File: config.mk
export PLATFORM = asap7
export DESIGN_NAME = uart_flit_tx_flat
export DESIGN_NICKNAME = d
export VERILOG_FILES = /design/src/rtl/uart_flit_tx_if.sv /design/src/rtl/uart_flit_tx.sv /design/src/flat_wrapper.sv
export SDC_FILE = /design/constraint.sdc
export NUM_CORES = 1
export LEC_CHECK = 0
export BUFFER_PORTS_ARGS = -buffer_cell BUFx4_ASAP7_75t_R
export CELL_PAD_IN_SITES_DETAIL_PLACEMENT = 1
export CELL_PAD_IN_SITES_GLOBAL_PLACEMENT = 1
export CORE_UTILIZATION = 45
export CORNER = BC
export CTS_BUF_LIST = BUFx4_ASAP7_75t_R BUFx8_ASAP7_75t_R
export DETAILED_ROUTE_END_ITERATION = 12
export PLACE_DENSITY = 0.85
export SLEW_MARGIN = 15
export SYNTH_ARGS = -nofsm -noshare
export SYNTH_HDL_FRONTEND = slang
export SYNTH_SLANG_ARGS = --single-unit
File: constraint.sdc
# times in ps, capacitances in fF
create_clock -name cpuclk -period 430 [get_ports cpuclk]
set_clock_uncertainty 15 [all_clocks]
set_input_delay 21.5 -clock cpuclk [delete_from_list [all_inputs] [get_ports cpuclk]]
set_output_delay 21.5 -clock cpuclk [all_outputs]
set_load 5 [all_outputs]
File: src/rtl/uart_flit_tx_if.sv
// uart_flit_tx_if: valid/ready flit handshake into the UART flit transmitter
interface uart_flit_tx_if #(parameter int FLIT_WIDTH = 128);
  logic [FLIT_WIDTH-1:0] flit_in;
  logic                  flit_in_valid;
  logic                  flit_in_ready;
  modport master (output flit_in, output flit_in_valid, input flit_in_ready);
  modport slave (input flit_in, input flit_in_valid, output flit_in_ready);
endinterface

File: src/rtl/uart_flit_tx.sv
// uart_flit_tx: serializes one flit onto an 8N1 UART line, LSB byte and LSB bit first
module uart_flit_tx #(
  parameter int CLKS_PER_BIT = 868,
  parameter int FLIT_WIDTH = 128
) (
  input  logic               cpuclk,
  input  logic               rst,
  uart_flit_tx_if.slave      s_flit,
  output logic               uart_tx,
  output logic               busy
);
  localparam int NUM_BYTES = FLIT_WIDTH / 8;
  localparam int CW = $clog2(CLKS_PER_BIT);
  localparam int BW = NUM_BYTES > 1 ? $clog2(NUM_BYTES) : 1;
  typedef enum logic [1:0] {IDLE, START, DATA, STOP} state_t;
  state_t                r_state, w_state;
  logic [FLIT_WIDTH-1:0] r_shift, w_shift;
  logic [CW-1:0]         r_baud, w_baud;
  logic [2:0]            r_bit, w_bit;
  logic [BW-1:0]         r_byte, w_byte;
  logic                  w_tick;
  logic [BW+2:0]         w_idx;
  assign w_tick = r_baud == CW'(CLKS_PER_BIT - 1);
  assign w_idx = {r_byte, r_bit};
  always_ff @(posedge cpuclk) begin
    if (rst) begin
      r_state <= IDLE;
      r_shift <= '0;
      r_baud <= '0;
      r_bit <= '0;
      r_byte <= '0;
    end else begin
      r_state <= w_state;
      r_shift <= w_shift;
      r_baud <= w_baud;
      r_bit <= w_bit;
      r_byte <= w_byte;
    end
  end
  always_comb begin
    w_state = r_state;
    w_shift = r_shift;
    w_baud = w_tick ? '0 : r_baud + CW'(1);
    w_bit = r_bit;
    w_byte = r_byte;
    case (r_state)
      IDLE: begin
        w_baud = '0;
        if (s_flit.flit_in_valid) begin
          w_state = START;
          w_shift = s_flit.flit_in;
          w_bit = '0;
          w_byte = '0;
        end
      end
      START: begin
        w_state = w_tick ? DATA : START;
        w_bit = w_tick ? 3'd0 : r_bit;
      end
      DATA: begin
        w_state = w_tick && r_bit == 3'd7 ? STOP : DATA;
        w_bit = w_tick && r_bit != 3'd7 ? r_bit + 3'd1 : r_bit;
      end
      STOP: begin
        if (w_tick) begin
          w_state = r_byte == BW'(NUM_BYTES - 1) ? IDLE : START;
          w_byte = r_byte == BW'(NUM_BYTES - 1) ? r_byte : r_byte + BW'(1);
        end
      end
      default: w_state = IDLE;
    endcase
  end
  assign s_flit.flit_in_ready = r_state == IDLE;
  assign busy = r_state != IDLE;
  assign uart_tx = r_state == START ? 1'b0 : r_state == DATA ? r_shift[w_idx] : 1'b1;
endmodule

File: src/flat_wrapper.sv
// flat-port wrapper written by rule: the top's interface ports become plain ports
module uart_flit_tx_flat 
#(
  parameter int CLKS_PER_BIT = 868,
  parameter int FLIT_WIDTH = 128
)
  (cpuclk, rst, uart_tx, busy, s_flit_flit_in, s_flit_flit_in_valid, s_flit_flit_in_ready);
  uart_flit_tx_if #(.FLIT_WIDTH(FLIT_WIDTH)) s_flit_i ();
  input  logic cpuclk;
  input  logic rst;
  output logic uart_tx;
  output logic busy;
  input wire logic [$bits(s_flit_i.flit_in)-1:0] s_flit_flit_in;
  input wire logic [$bits(s_flit_i.flit_in_valid)-1:0] s_flit_flit_in_valid;
  output wire logic [$bits(s_flit_i.flit_in_ready)-1:0] s_flit_flit_in_ready;
  assign s_flit_i.flit_in = s_flit_flit_in;
  assign s_flit_i.flit_in_valid = s_flit_flit_in_valid;
  assign s_flit_flit_in_ready = s_flit_i.flit_in_ready;
  uart_flit_tx #(.CLKS_PER_BIT(CLKS_PER_BIT), .FLIT_WIDTH(FLIT_WIDTH)) u_core (.cpuclk(cpuclk), .rst(rst), .s_flit(s_flit_i), .uart_tx(uart_tx), .busy(busy));
endmodule
File: asap7_excerpts/config.mk
# Excerpt of asap7/config.mk
# The design's config.mk overrides what is set with ?=.
export DONT_USE_CELLS          = *x1p*_ASAP7* *xp*_ASAP7*
export DONT_USE_CELLS          += SDF* ICG*
export MIN_ROUTING_LAYER       ?= M2
export MIN_CLK_ROUTING_LAYER   ?= M4
export MAX_ROUTING_LAYER       ?= M7
File: asap7_excerpts/tech.lef
# Excerpt of asap7/lef/asap7_tech_1x_201209.lef
LAYER M1
  TYPE ROUTING ;
  DIRECTION VERTICAL ;
  PITCH 0.036 ;
  WIDTH 0.018 ;
END M1
LAYER M2
  TYPE ROUTING ;
  DIRECTION HORIZONTAL ;
  WIDTH 0.018 ;
  PITCH 0.045 0.036 ;
END M2
LAYER M3
  TYPE ROUTING ;
  DIRECTION VERTICAL ;
  PITCH 0.036 ;
  WIDTH 0.018 ;
END M3
LAYER M4
  TYPE ROUTING ;
  DIRECTION HORIZONTAL ;
  PITCH 0.048 ;
  WIDTH 0.024 ;
END M4
LAYER M5
  TYPE ROUTING ;
  DIRECTION VERTICAL ;
  PITCH 0.048 ;
  WIDTH 0.024 ;
END M5
LAYER M6
  TYPE ROUTING ;
  DIRECTION HORIZONTAL ;
  PITCH 0.064 ;
  WIDTH 0.032 ;
END M6
LAYER M7
  TYPE ROUTING ;
  DIRECTION VERTICAL ;
  PITCH 0.064 ;
  WIDTH 0.032 ;
  TYPE ROUTING ;
  DIRECTION VERTICAL ;
END M7
# Excerpt of asap7/lef/asap7sc7p5t_28_R_1x_220121a.lef
SITE asap7sc7p5t
  CLASS CORE ;
  SIZE 0.054 BY 0.270 ;
END asap7sc7p5t
File: asap7_excerpts/setRC.tcl
# Excerpt of asap7/setRC.tcl
# Resistance in kohm and capacitance in fF, per um of wire. Final timing uses extracted values instead.
set_layer_rc -layer M2 -resistance 4.62311E-02 -capacitance 1.84542E-01
set_layer_rc -layer M3 -resistance 3.63251E-02 -capacitance 1.53955E-01
set_layer_rc -layer M4 -resistance 2.03083E-02 -capacitance 1.89434E-01
set_layer_rc -layer M5 -resistance 1.93005E-02 -capacitance 1.71593E-01
set_layer_rc -layer M6 -resistance 1.18619E-02 -capacitance 1.76146E-01
set_layer_rc -layer M7 -resistance 1.25311E-02 -capacitance 1.47030E-01
set_wire_rc -signal -resistance 3.23151E-02 -capacitance 1.73323E-01
set_wire_rc -clock -resistance 5.13971E-02 -capacitance 1.44549E-01
File: asap7_excerpts/cells.lib
/* Excerpt of the cell library that the flow read, with its values unchanged. Cells: for some kinds
   of gate, the type with the most total area after synthesis (run 1). Some cells of the worst setup
   path after synthesis (run 1) are included. Delay tables are given for some arcs of that path, cut
   to the rows and columns near its slews and loads. The other tables are samples, cut to their
   first index points. Units and nominal conditions, the same in each file, are given once. Other
   cells, attributes and tables are omitted. */
/* asap7/lib/NLDM/asap7sc7p5t_INVBUF_RVT_FF_nldm_220122.lib.gz */
library (asap7sc7p5t_INVBUF_RVT_FF_nldm_211120) {
  delay_model : table_lookup;
  capacitive_load_unit (1,ff);
  leakage_power_unit : "1pW";
  time_unit : "1ps";
  voltage_unit : "1V";
  nom_temperature : 0;
  nom_voltage : 0.77;
  operating_conditions (PVT_0P77V_0C) {
    process : 1;
    temperature : 0;
    voltage : 0.77;
  }
  lu_table_template (delay_template_7x7_x1) {
    variable_1 : input_net_transition;
    variable_2 : total_output_net_capacitance;
  }
  cell (BUFx2_ASAP7_75t_R) {
    area : 0.0729;
    leakage_power () {
      value : 86.9786;
    }
    pin (Y) {
      direction : output;
      function : "A";
      max_capacitance : 92.16;
    }
    pin (A) {
      direction : input;
      capacitance : 0.577042;
    }
  }
  cell (BUFx6f_ASAP7_75t_R) {
    area : 0.1458;
    pin (Y) {
      direction : output;
      function : "A";
      max_capacitance : 184.32;
      timing () {
        related_pin : "A";
        timing_sense : positive_unate;
        timing_type : combinational;
        cell_fall (delay_template_7x7_x1) {
          index_1 ("10, 20, 40, 80");
          index_2 ("2.88, 5.76, 11.52");
          values ( \
            "13.3651, 14.9841, 17.745", \
            "16.4406, 18.0847, 20.795", \
            "20.8547, 22.59, 25.426", \
            "27.0463, 28.9333, 31.9833" \
          );
        }
      }
    }
    pin (A) {
      direction : input;
      capacitance : 1.33316;
    }
  }
}
/* asap7/lib/NLDM/asap7sc7p5t_OA_RVT_FF_nldm_211120.lib.gz */
library (asap7sc7p5t_OA_RVT_FF_nldm_211120) {
  lu_table_template (delay_template_7x7_x1) {
    variable_1 : input_net_transition;
    variable_2 : total_output_net_capacitance;
  }
  power_lut_template (power_template_7x7_x1) {
    variable_1 : input_transition_time;
    variable_2 : total_output_net_capacitance;
  }
  cell (OA211x2_ASAP7_75t_R) {
    area : 0.11664;
    leakage_power () {
      value : 109.87;
    }
    pin (Y) {
      direction : output;
      function : "(A1 * B * C) + (A2 * B * C)";
      max_capacitance : 92.16;
      timing () {
        related_pin : "A1";
        timing_sense : positive_unate;
        timing_type : combinational;
        cell_fall (delay_template_7x7_x1) {
          index_1 ("5, 10");
          index_2 ("1.44, 2.88");
          values ( \
            "22.3442, 25.1284", \
            "23.382, 26.1797" \
          );
        }
      }
      internal_power () {
        related_pin : "C";
        when : "(!A1 * A2 * B)";
        rise_power (power_template_7x7_x1) {
          index_1 ("5, 10, 20");
          index_2 ("1.44, 2.88");
          values ( \
            "0.241871, 0.248194", \
            "0.239628, 0.245737", \
            "0.236844, 0.242005" \
          );
        }
      }
    }
    pin (A1) {
      direction : input;
      capacitance : 0.541166;
    }
    pin (A2) {
      direction : input;
      capacitance : 0.570419;
    }
    pin (B) {
      direction : input;
      capacitance : 0.437017;
    }
    pin (C) {
      direction : input;
      capacitance : 0.447261;
    }
  }
}
/* asap7/lib/NLDM/asap7sc7p5t_SIMPLE_RVT_FF_nldm_211120.lib.gz */
library (asap7sc7p5t_SIMPLE_RVT_FF_nldm_250407) {
  lu_table_template (delay_template_7x7) {
    variable_1 : input_net_transition;
    variable_2 : total_output_net_capacitance;
  }
  cell (NAND2x1_ASAP7_75t_R) {
    area : 0.08748;
    cell_leakage_power : 73.0228;
    leakage_power () {
      value : 73.0228;
    }
    pin (Y) {
      direction : output;
      function : "(!A) + (!B)";
      max_capacitance : 46.08;
    }
    pin (A) {
      direction : input;
      capacitance : 1.07898;
    }
    pin (B) {
      direction : input;
      capacitance : 1.08055;
    }
  }
  cell (OR2x2_ASAP7_75t_R) {
    area : 0.08748;
    cell_leakage_power : 106.799;
    leakage_power () {
      value : 106.799;
    }
    pin (Y) {
      direction : output;
      function : "(A) + (B)";
      max_capacitance : 92.16;
    }
    pin (A) {
      direction : input;
      capacitance : 0.574119;
    }
    pin (B) {
      direction : input;
      capacitance : 0.572042;
    }
  }
  cell (OR4x1_ASAP7_75t_R) {
    area : 0.10206;
    pin (Y) {
      direction : output;
      function : "(A) + (B) + (C) + (D)";
      max_capacitance : 46.08;
      timing () {
        related_pin : "C";
        timing_sense : positive_unate;
        timing_type : combinational;
        cell_fall (delay_template_7x7) {
          index_1 ("5, 10");
          index_2 ("0.72, 1.44, 2.88, 5.76");
          values ( \
            "25.011, 27.8934, 32.5978, 40.5182", \
            "25.9044, 28.7735, 33.4832, 41.4054" \
          );
        }
      }
    }
    pin (A) {
      direction : input;
      capacitance : 0.65693;
    }
    pin (B) {
      direction : input;
      capacitance : 0.613645;
    }
    pin (C) {
      direction : input;
      capacitance : 0.612334;
    }
    pin (D) {
      direction : input;
      capacitance : 0.630443;
    }
  }
}
/* asap7/lib/NLDM/asap7sc7p5t_SEQ_RVT_FF_nldm_220123.lib */
library (asap7sc7p5t_SEQ_RVT_FF_nldm_220123) {
  lu_table_template (delay_template_7x7) {
    variable_1 : input_net_transition;
    variable_2 : total_output_net_capacitance;
  }
  power_lut_template (passive_power_template_7x1) {
    variable_1 : input_transition_time;
  }
  cell (DFFHQNx1_ASAP7_75t_R) {
    area : 0.2916;
    leakage_power () {
      value : 150.698;
    }
    pin (QN) {
      direction : output;
      function : "IQN";
      max_capacitance : 46.08;
      timing () {
        related_pin : "CLK";
        timing_sense : non_unate;
        timing_type : rising_edge;
        cell_fall (delay_template_7x7) {
          index_1 ("5, 10");
          index_2 ("2.88, 5.76, 11.52");
          values ( \
            "41.5655, 50.4255, 65.2031", \
            "43.095, 51.954, 66.7169" \
          );
        }
      }
    }
    pin (CLK) {
      direction : input;
      capacitance : 0.52201;
      internal_power () {
        when : "(!D * !QN)";
        fall_power (passive_power_template_7x1) {
          index_1 ("5, 10");
          values ( \
            "0.729938, 0.724046" \
          );
        }
      }
    }
    pin (D) {
      direction : input;
      capacitance : 0.62135;
    }
    ff (IQN,IQNN) {
      clocked_on : "CLK";
      next_state : "!D";
    }
  }
}
* Use of the excerpt's cells after synthesis (run 1)
Instances and area:
- DFFHQNx1 | number 147, total area 42.865 µm²
- OA211x2 | number 186, total area 21.695 µm²
- NAND2x1 | number 128, total area 11.197 µm²
- OR2x2 | number 55, total area 4.811 µm²
- BUFx2 | number 61, total area 4.447 µm²
- OR4x1 | number 8, total area 0.816 µm²
- BUFx6f | number 4, total area 0.583 µm²
- other types (20) | number 211, total area 17.277 µm²
- total | number 800, total area 103.693 µm²

* Cell delays on the worst setup path before layout (run 1)
Ideal clock, no wire load.
Launch: path kind flip-flop to output port, clock arrival at the launching flip-flop 0.0 ps
Arcs:
- DFFHQNx1 | pins CLK->QN, transitions rise->fall, slew at the input 0.0 ps, fanout 4, load 3.57 fF, cell delay 42.2 ps
- BUFx6f | pins A->Y, transitions fall->fall, slew at the input 28.0 ps, fanout 10, load 9.83 fF, cell delay 21.8 ps
- BUFx6f | pins A->Y, transitions fall->fall, slew at the input 12.4 ps, fanout 10, load 5.17 fF, cell delay 15.4 ps
- BUFx2 | pins A->Y, transitions fall->fall, slew at the input 7.9 ps, fanout 10, load 6.35 fF, cell delay 21.1 ps
- OA211x2 | pins A2->Y, transitions fall->fall, slew at the input 18.7 ps, fanout 1, load 0.54 fF, cell delay 24.5 ps
- OA211x2 | pins A1->Y, transitions fall->fall, slew at the input 9.0 ps, fanout 1, load 0.61 fF, cell delay 21.6 ps
- OR4x1 | pins C->Y, transitions fall->fall, slew at the input 9.2 ps, fanout 1, load 0.43 fF, cell delay 24.6 ps
- OA211x2 | pins B->Y, transitions fall->fall, slew at the input 8.4 ps, fanout 1, load 0.61 fF, cell delay 25.0 ps
- OR4x1 | pins C->Y, transitions fall->fall, slew at the input 9.2 ps, fanout 1, load 5.00 fF, cell delay 39.2 ps
End of the path: arrival 235.3 ps, required time 393.5 ps, path slack 158.2 ps

==> results of run 1 <==
-- cell families (layout without fill, tap and decap cells) --
kind of cell | count (synthesis) | after routing | share of synthesized area
compound gates | 244 | 244 | 0.2667
xor+xnor | 5 | 5 | 0.007733
buf+inv | 131 | 627 | 0.07860
flops | 147 | 147 | 0.4134
simple gates | 273 | 273 | 0.2335
-- worst register-to-register path: cells and delay by family (launching register included) --
| family | cells | stage delay, ps |
|---|---|---|
| flip-flops | 1 | 63 |
| buffers and inverters | 2 | 60 |
| AO/OA/AOI/OAI | 1 | 80 |
| AND/OR/NAND/NOR | 2 | 75 |
-- layout make-up --
| class | count | area, um2 | area share |
|---|---|---|---|
| multi-input combinational | 522 | 52.74 | 0.3531 |
| timing repair buffer | 533 | 43.24 | 0.2895 |
| clock buffer | 22 | 3.630 | 0.02430 |
| inverter | 62 | 2.756 | 0.01845 |
| clock inverter | 10 | 0.9185 | 0.006149 |
| tap | 110 | 3.208 | 0.02147 |
| sequential | 147 | 42.88 | 0.2871 |
-- cell usage in the layout (no fill, tap or decap), types with 3 or more instances in the layout --
master,instances
AND2x2,23
AND3x1,12
AND5x1,4
AO21x1,34
AOI21x1,7
AOI22x1,3
BUFx2,389
BUFx3,5
BUFx4,136
BUFx6f,6
BUFx8,19
DFFHQNx1,146
INVx1,59
INVx2,3
INVx3,3
INVx4,4
INVx6,3
NAND2x1,127
NOR2x1,17
OA211x2,186
OA21x2,5
OAI21x1,7
OR2x2,55
OR3x1,22
OR4x1,8
OR5x1,3
XNOR2x2,4
-- path summary, 6_finish.rpt --
check / startpoint / end / slack [ps] / depth (start not counted)
setup / recovery: u_core.r_bit[0]$_SDFFE_PP0P_ / uart_tx / 27 / 8
hold reg to reg: u_core.r_baud[0]$_SDFF_PP0_ / u_core.r_baud[0]$_SDFF_PP0_ / 37 / 1
hold / removal: rst / u_core.r_byte[2]$_SDFFE_PP0P_ / 3 / 5
setup reg to reg: u_core.r_state[1]$_SDFFE_PP0P_ / u_core.r_shift[19]$_SDFFE_PP0P_ / 129 / 5
-- power by group through the flow --
stage	clock network (mW)	registers (mW)	logic (mW)
5_1_grt	0.468	0.593	0.332
2_1_floorplan	0	0.601	0.162
3_3_place_gp	0	0.605	0.214
3_5_place_dp	0	0.605	0.215
4_1_cts	0.445	0.590	0.263
6_report	0.456	0.592	0.323
-- sequential cells by signal, indices dropped and copies added (netlist names) --
| name | count |
|---|---|
| u_core.r_state | 2 |
| u_core.r_byte | 4 |
| u_core.r_baud | 10 |
| u_core.r_bit | 3 |
| u_core.r_shift | 128 |
-- metal layers --
| metal | global-route usage | vias up |
|---|---|---|
| M1 | - | 3755 |
| M2 | 0.2471 | 5525 |
| M3 | 0.2545 | 686 |
| M4 | 0.03135 | 121 |
| M5 | 0.03432 | 0 |
| M6 | 0 | 0 |
| M7 | 0 | - |
-- what timing repair did --
item | in CTS | in global routing
hold endpoints to repair | 136 | 61
setup endpoints to repair | 0 | 0
hold buffers | 206 | 183
==> implementation parameters, run 1 <==
Parameter                              Value

Status
  Outcome ... complete, no violations

Synthesis
  Sequential element share of the synthesized area ... 0.4134
  Ranking of synthesized cells by instance count ... 186 x OA211x2, 147 x DFFHQNx1, 128 x NAND2x1
  Total nets after synthesis ... slightly above 900
  Area of the mapped netlist ... slightly above 100 um2
  Cell type contributing the most total cell area after synthesis ... DFFHQNx1
  Async set-reset flop share out of synthesis ... 0
  Most used standard cell by instance count after synthesis ... OA211x2
  Mean cell area of the mapped netlist ... between 0.1 and 0.15 um2
  Number of different library cells in the post-synthesis netlist ... 27
  Total of flip-flops plus latches after synthesis ... roughly 150
  Top cells by area, synth ... DFFHQNx1 41%, OA211x2 21%, NAND2x1 11%, OR2x2 4.6%, BUFx2 4.3%
  Post-Syn Instances ... 800
  Top_reg_cell synth ... DFFHQNx1
  Yosys warning count ... 1
  Post-synth top area share ... 0.4134

CTS
  Resize count post-CTS ... 0
  Clk slew on worst S/H paths ... 13 ps
  Clk Latency, worst-skew pair ... between 60 and 70 ps
  Clock tree from TritonCTS ... done
  H-tree level count ... 4
  Clock buffers created by TritonCTS ... 17
  Root buffer cell ... BUFx4
  Number of buffers inserted by post-CTS setup repair ... 0
  Buffers from clock root to sink, at most ... 2
  Count of clock tree sinks ... 147

Critical path
  Crit path DAT ... approximately 370 ps
  Critical path's top delay family ... compound AO/OA/AOI/OAI gates
  Element type at the critical path end ... output port
  Crit path buf inv count ... 2
  Kind of start point of the critical path ... flip-flop
  Worst-path cell with the longest stage delay ... DFFHQNx2
  Crit-path max cell delay ... approximately 68 ps
  Worst endpoint required time ... just under 400 ps
  Kind of critical path ... flip-flop to output port
  Cell-by-cell trace of the critical path ... BUFx6f, OA211x2, OR3x1, OA211x2, OR4x1, OA211x2, OR4x1, BUFx4
  Worst path most repeated cell ... OA211x2
  Largest driver fanout on the critical path ... roughly 40

Placed design
  Worst setup slack after placement ... a little under 100 ps
  Area after detailed placement ... roughly 120 um2
  Routability congestion estimate from global placement ... 0.5418
  Half-perimeter wire length of the detailed placement result ... between 1.5 and 2 mm
  Quantity of I/O buffers inserted on ports ... 133
  Placed instance count ... ~1,000

STA
  RSZ-0062 raised after global routing ... no
  Relative slew margins ... 0.3663
  Transition at the pin with the smallest max-transition slack ... 202.8 ps
  Setup total negative slack ... 0 ps
  Setup WS post-layout ... around 27 ps
  Final period demand of the worst path ... slightly above 400 ps
  Worst-case hold slack ... 3.011 ps
  Highest Clock Rate ... between 2000 and 2500 MHz
  Final Slew Violations ... 0
  Setup-failing EPs final ... 0
  Fraction of the cycle the final worst path needs ... 0.9376
  Final hold violation count ... 0

Drt
  DR pass1 iterations ... 4
  M4 layer wire length in the routed design ... ~280 um
  Routed vias/inst ... 7.174
  Post-route DRC ... 0
  M3 routed wirelength ... around 2.0 mm
  Detailed router's first-iteration violation count ... roughly 300
  Remaining antenna violation count ... 0
  Number of vias after detailed routing ... 10.09k
  Average wire per cell in the routed design ... about 2.6 um
  Overall routed net length ... approximately 3.6 mm
  M2 routed wirelength after detailed routing ... roughly 1.2 mm
  Top routing layer in use ... M5

Final layout
  Layout overhead on the synthesized area ... 44.05%
  Antenna Cells ... 0
  Fraction of layout instances using a drive strength above 1 ... 0.6520
  Share of the core filled with cells in the final layout ... 0.6653
  Fill cell count ... ~1.8k
  Cell Count, Final, Fillers Out ... approximately 1.4k
  Post-route standard cell area excluding fillers ... 149.4 um2
  Number of nets in the layout ... between 1k and 1.5k

Global routing
  Largest net degree at the start of global routing ... 75
  Total global-route track usage ... 0.1174
  Total gr overflow ... 0
  Number of global-route vias before repair ... around 8.7k
  Global-route wire length before repair ... 4.473 mm

Pwr
  Clock network power share ... 0.332
  Power per Cell Area ... 9178 mW/mm2
  Sequential share of power ... 0.432
  Combinational share of power ... 0.236
  VDD IR-drop max ... 0.003263 V
  Static leakage power ... ~97 nW
  Total power ... 1.371 mW
  Switching part of the total ... 0.2718
  NetSw ... 0.3726 mW
  Internal power ... between 0.9 and 1 mW

Die
  Core Area ... 224.5 um2
  Ports placed on the boundary ... ~130
  X dimension of the die ... 17.18 um
  Area of the die ... around 300 um2
  Height of the chip ... roughly 17 um
  Standard-cell row count ... 55
  Effective utilization at floorplan ... 0.4618

Hold path
  Hold/Removal Path Class ... primary input to flip-flop

Run
  # Max-Cap Violations ... 0
No activity file was read; power rests on OpenSTA's default activity.
==> run 2, diff against run 1 <==
Settings changed: CORE_UTILIZATION 45 to 32, PLACE_DENSITY 0.85 to 0.65.
==> run 2 against run 1 <==
Against the previous run: the run now ends with setup timing unresolved; flip-flop and latch count stayed put; clock power hardly changed; die area is 36% higher; sequential share of layout area is 0.41 points lower; combinational power is 2% lower; via count is 8.2% lower; register-to-register slack better by 11 ps; maximum frequency is 13% lower; count of clock-buffer cells in the layout is 2 lower; total power is 0.58% lower; critical path type unchanged; critical endpoint unchanged.
==> implementation parameters, run 2 (synthesized netlist as in run 1, its figures left out) <==
Parameter                              Value

Drt
  Routed vias/inst ... around 6.4
  Detailed router's first-iteration violation count ... 246
  Average wire per cell in the routed design ... 2.030 um
  Post-route DRC ... 0
  Overall routed net length ... 2.929 mm
  DR pass1 iterations ... 4
  Remaining antenna violation count ... 0
  Number of vias after detailed routing ... 9,259

Global routing
  Global-route wire length before repair ... between 4 and 5 mm
  Largest net degree at the start of global routing ... between 90 and 100
  Total global-route track usage ... 0.08194
  Total gr overflow ... 0
  Number of global-route vias before repair ... ~8.4k

STA
  Final hold violation count ... 0
  Final period demand of the worst path ... around 470 ps
  Highest Clock Rate ... about 2100 MHz
  Fraction of the cycle the final worst path needs ... 1.083
  Setup WS post-layout ... -35.58 ps
  Relative slew margins ... 0.2196
  Transition at the pin with the smallest max-transition slack ... 249.7 ps
  RSZ-0062 raised after global routing ... no
  Setup-failing EPs final ... 1
  Final Slew Violations ... 0

Hold path
  Hold/Removal Path Class ... primary input to flip-flop

Pwr
  Total power ... around 1.4 mW
  Static leakage power ... about 98 nW
  VDD IR-drop max ... 0.002735 V
  Power per Cell Area ... ~9000 mW/mm2

Die
  Standard-cell row count ... 66
  Ports placed on the boundary ... approximately 130
  Height of the chip ... roughly 20 um
  Area of the die ... approximately 400 um2
  Effective utilization at floorplan ... 0.3246
  Core Area ... 319.5 um2
  X dimension of the die ... between 20 and 25 um

Final layout
  Layout overhead on the synthesized area ... 46.12%
  Most flops, register ... u_core.r_shift
  Antenna Cells ... 0
  Fill cell count ... roughly 2.2k
  Share of the core filled with cells in the final layout ... 0.4743
  Largest register FFs ... 128
  Largest registers ranked by flip-flop count ... u_core.r_shift: 128 flops, u_core.r_baud: 10 flops, u_core.r_byte: 4 flops
  Most common cell after layout, fill and taps aside ... BUFx2
  Most frequent cells in the layout ... 401 x BUFx2, 186 x OA211x2, 146 x DFFHQNx1
  Fraction of layout instances using a drive strength above 1 ... 0.6560
  Number of nets in the layout ... 1,429

Critical path
  Worst endpoint required time ... ~390 ps
  Setup slack of the most critical reg-to-reg path ... roughly 140 ps
  Element type at the critical path end ... output port
  Kind of start point of the critical path ... flip-flop
  Kind of critical path ... flip-flop to output port
  Largest driver fanout on the critical path ... 93
  Crit path DAT ... 429 ps

Status
  Outcome ... complete, but fails checks
  Violations in the final reports ... setup timing

CTS
  Clk slew on worst S/H paths ... 16 ps
  Clock buffers created by TritonCTS ... 17
  Clock tree from TritonCTS ... done
  Root buffer cell ... BUFx4
  Clk Latency, worst-skew pair ... around 62 ps
  Buffers from clock root to sink, at most ... 2
  H-tree level count ... 4
  Count of clock tree sinks ... around 150

Placed design
  Quantity of I/O buffers inserted on ports ... 133
  Routability congestion estimate from global placement ... ~0.53
  Half-perimeter wire length of the detailed placement result ... 1.717 mm
  Worst setup slack after placement ... just under 100 ps

Run
  # Max-Cap Violations ... 0
==> run 2: changes by cell type in the layout (fill, tap and decap cells not counted), moves of 2 or more <==
| cell | previous run | this run |
|---|---|---|
| INVx5 | 0 | 4 |
| BUFx6f | 6 | 4 |
| BUFx4 | 136 | 134 |
| INVx6 | 3 | 1 |
| BUFx2 | 389 | 401 |
| BUFx3 | 5 | 10 |
==> run 2: worst paths after layout <==
path	startpoint	to	depth (start not counted)
max	u_core.r_bit[0]$_SDFFE_PP0P_	uart_tx	8
min reg2reg	u_core.r_baud[9]$_SDFF_PP0_	u_core.r_baud[9]$_SDFF_PP0_	2
min	s_flit_flit_in_valid	u_core.r_bit[2]$_SDFFE_PP0P_	5
max reg2reg	u_core.r_state[1]$_SDFFE_PP0P_	u_core.r_shift[25]$_SDFFE_PP0P_	6
==> run 2: report_power, final <==
part | total (mW) | switching [mW] | internal [mW]
Clock | 0.458 | 0.231 | 0.226
Sequential | 0.590 | 0.0269 | 0.563
Combinational | 0.315 | 0.110 | 0.205
Total | 1.36 | 0.368 | 0.995
==> run 2: cell type report <==
cell class                      instances  area [um2]  area share
Inverter                               62       2.756     0.01819
Timing Repair Buffer                  548       44.26      0.2921
Clock buffer                           20       3.426     0.02261
Sequential cell                       147       42.88      0.2830
Tap cell                              132       3.849     0.02540
Multi-Input combinational cell        522       52.74      0.3481
Clock inverter                         12       1.604     0.01059
==> run 2: per-stage QoR <==
step / hold WS [ps] / TNS (ps) / instance area, um2 / instances
global placement: 25.15 / 0 / 117.3 / 1010
global route: 0.6855 / 0 / 151.5 / 1443
CTS: -31.41 / 0 / 137.5 / 1251
floorplan: 17.58 / 0 / 103.7 / 800
detailed placement: 25.27 / 0 / 117.3 / 1010
finish: 3.442 / -35.58 / 151.5 / 1443
==> run 2: worst max-delay path, stage by stage (launching register included) <==
cell and delay [ps]:
DFFHQNx2 47, BUFx6f 25, OA211x2 77, OR4x1 27, AND5x1 19, OR4x1 25, OA211x2 26, OR4x1 28
BUFx4 23
==> run 2: routing by layer <==
metal / track usage / vias up / wire length (um)
M5: 0.02406 / 0 / 103
M3: 0.1627 / 325 / 1475
M2: 0.1897 / 5059 / 1205
M7: 0 / - / 0
M1: - / 3785 / -
M4: 0.02239 / 90 / 145
M6: 0 / 0 / 0
==> run 2: what timing repair did <==
action,4_1_cts,5_1_grt
hold buffers,209,192
setup buffers,0,0
endpoints found under the hold margin,136,70
resized for setup,0,0
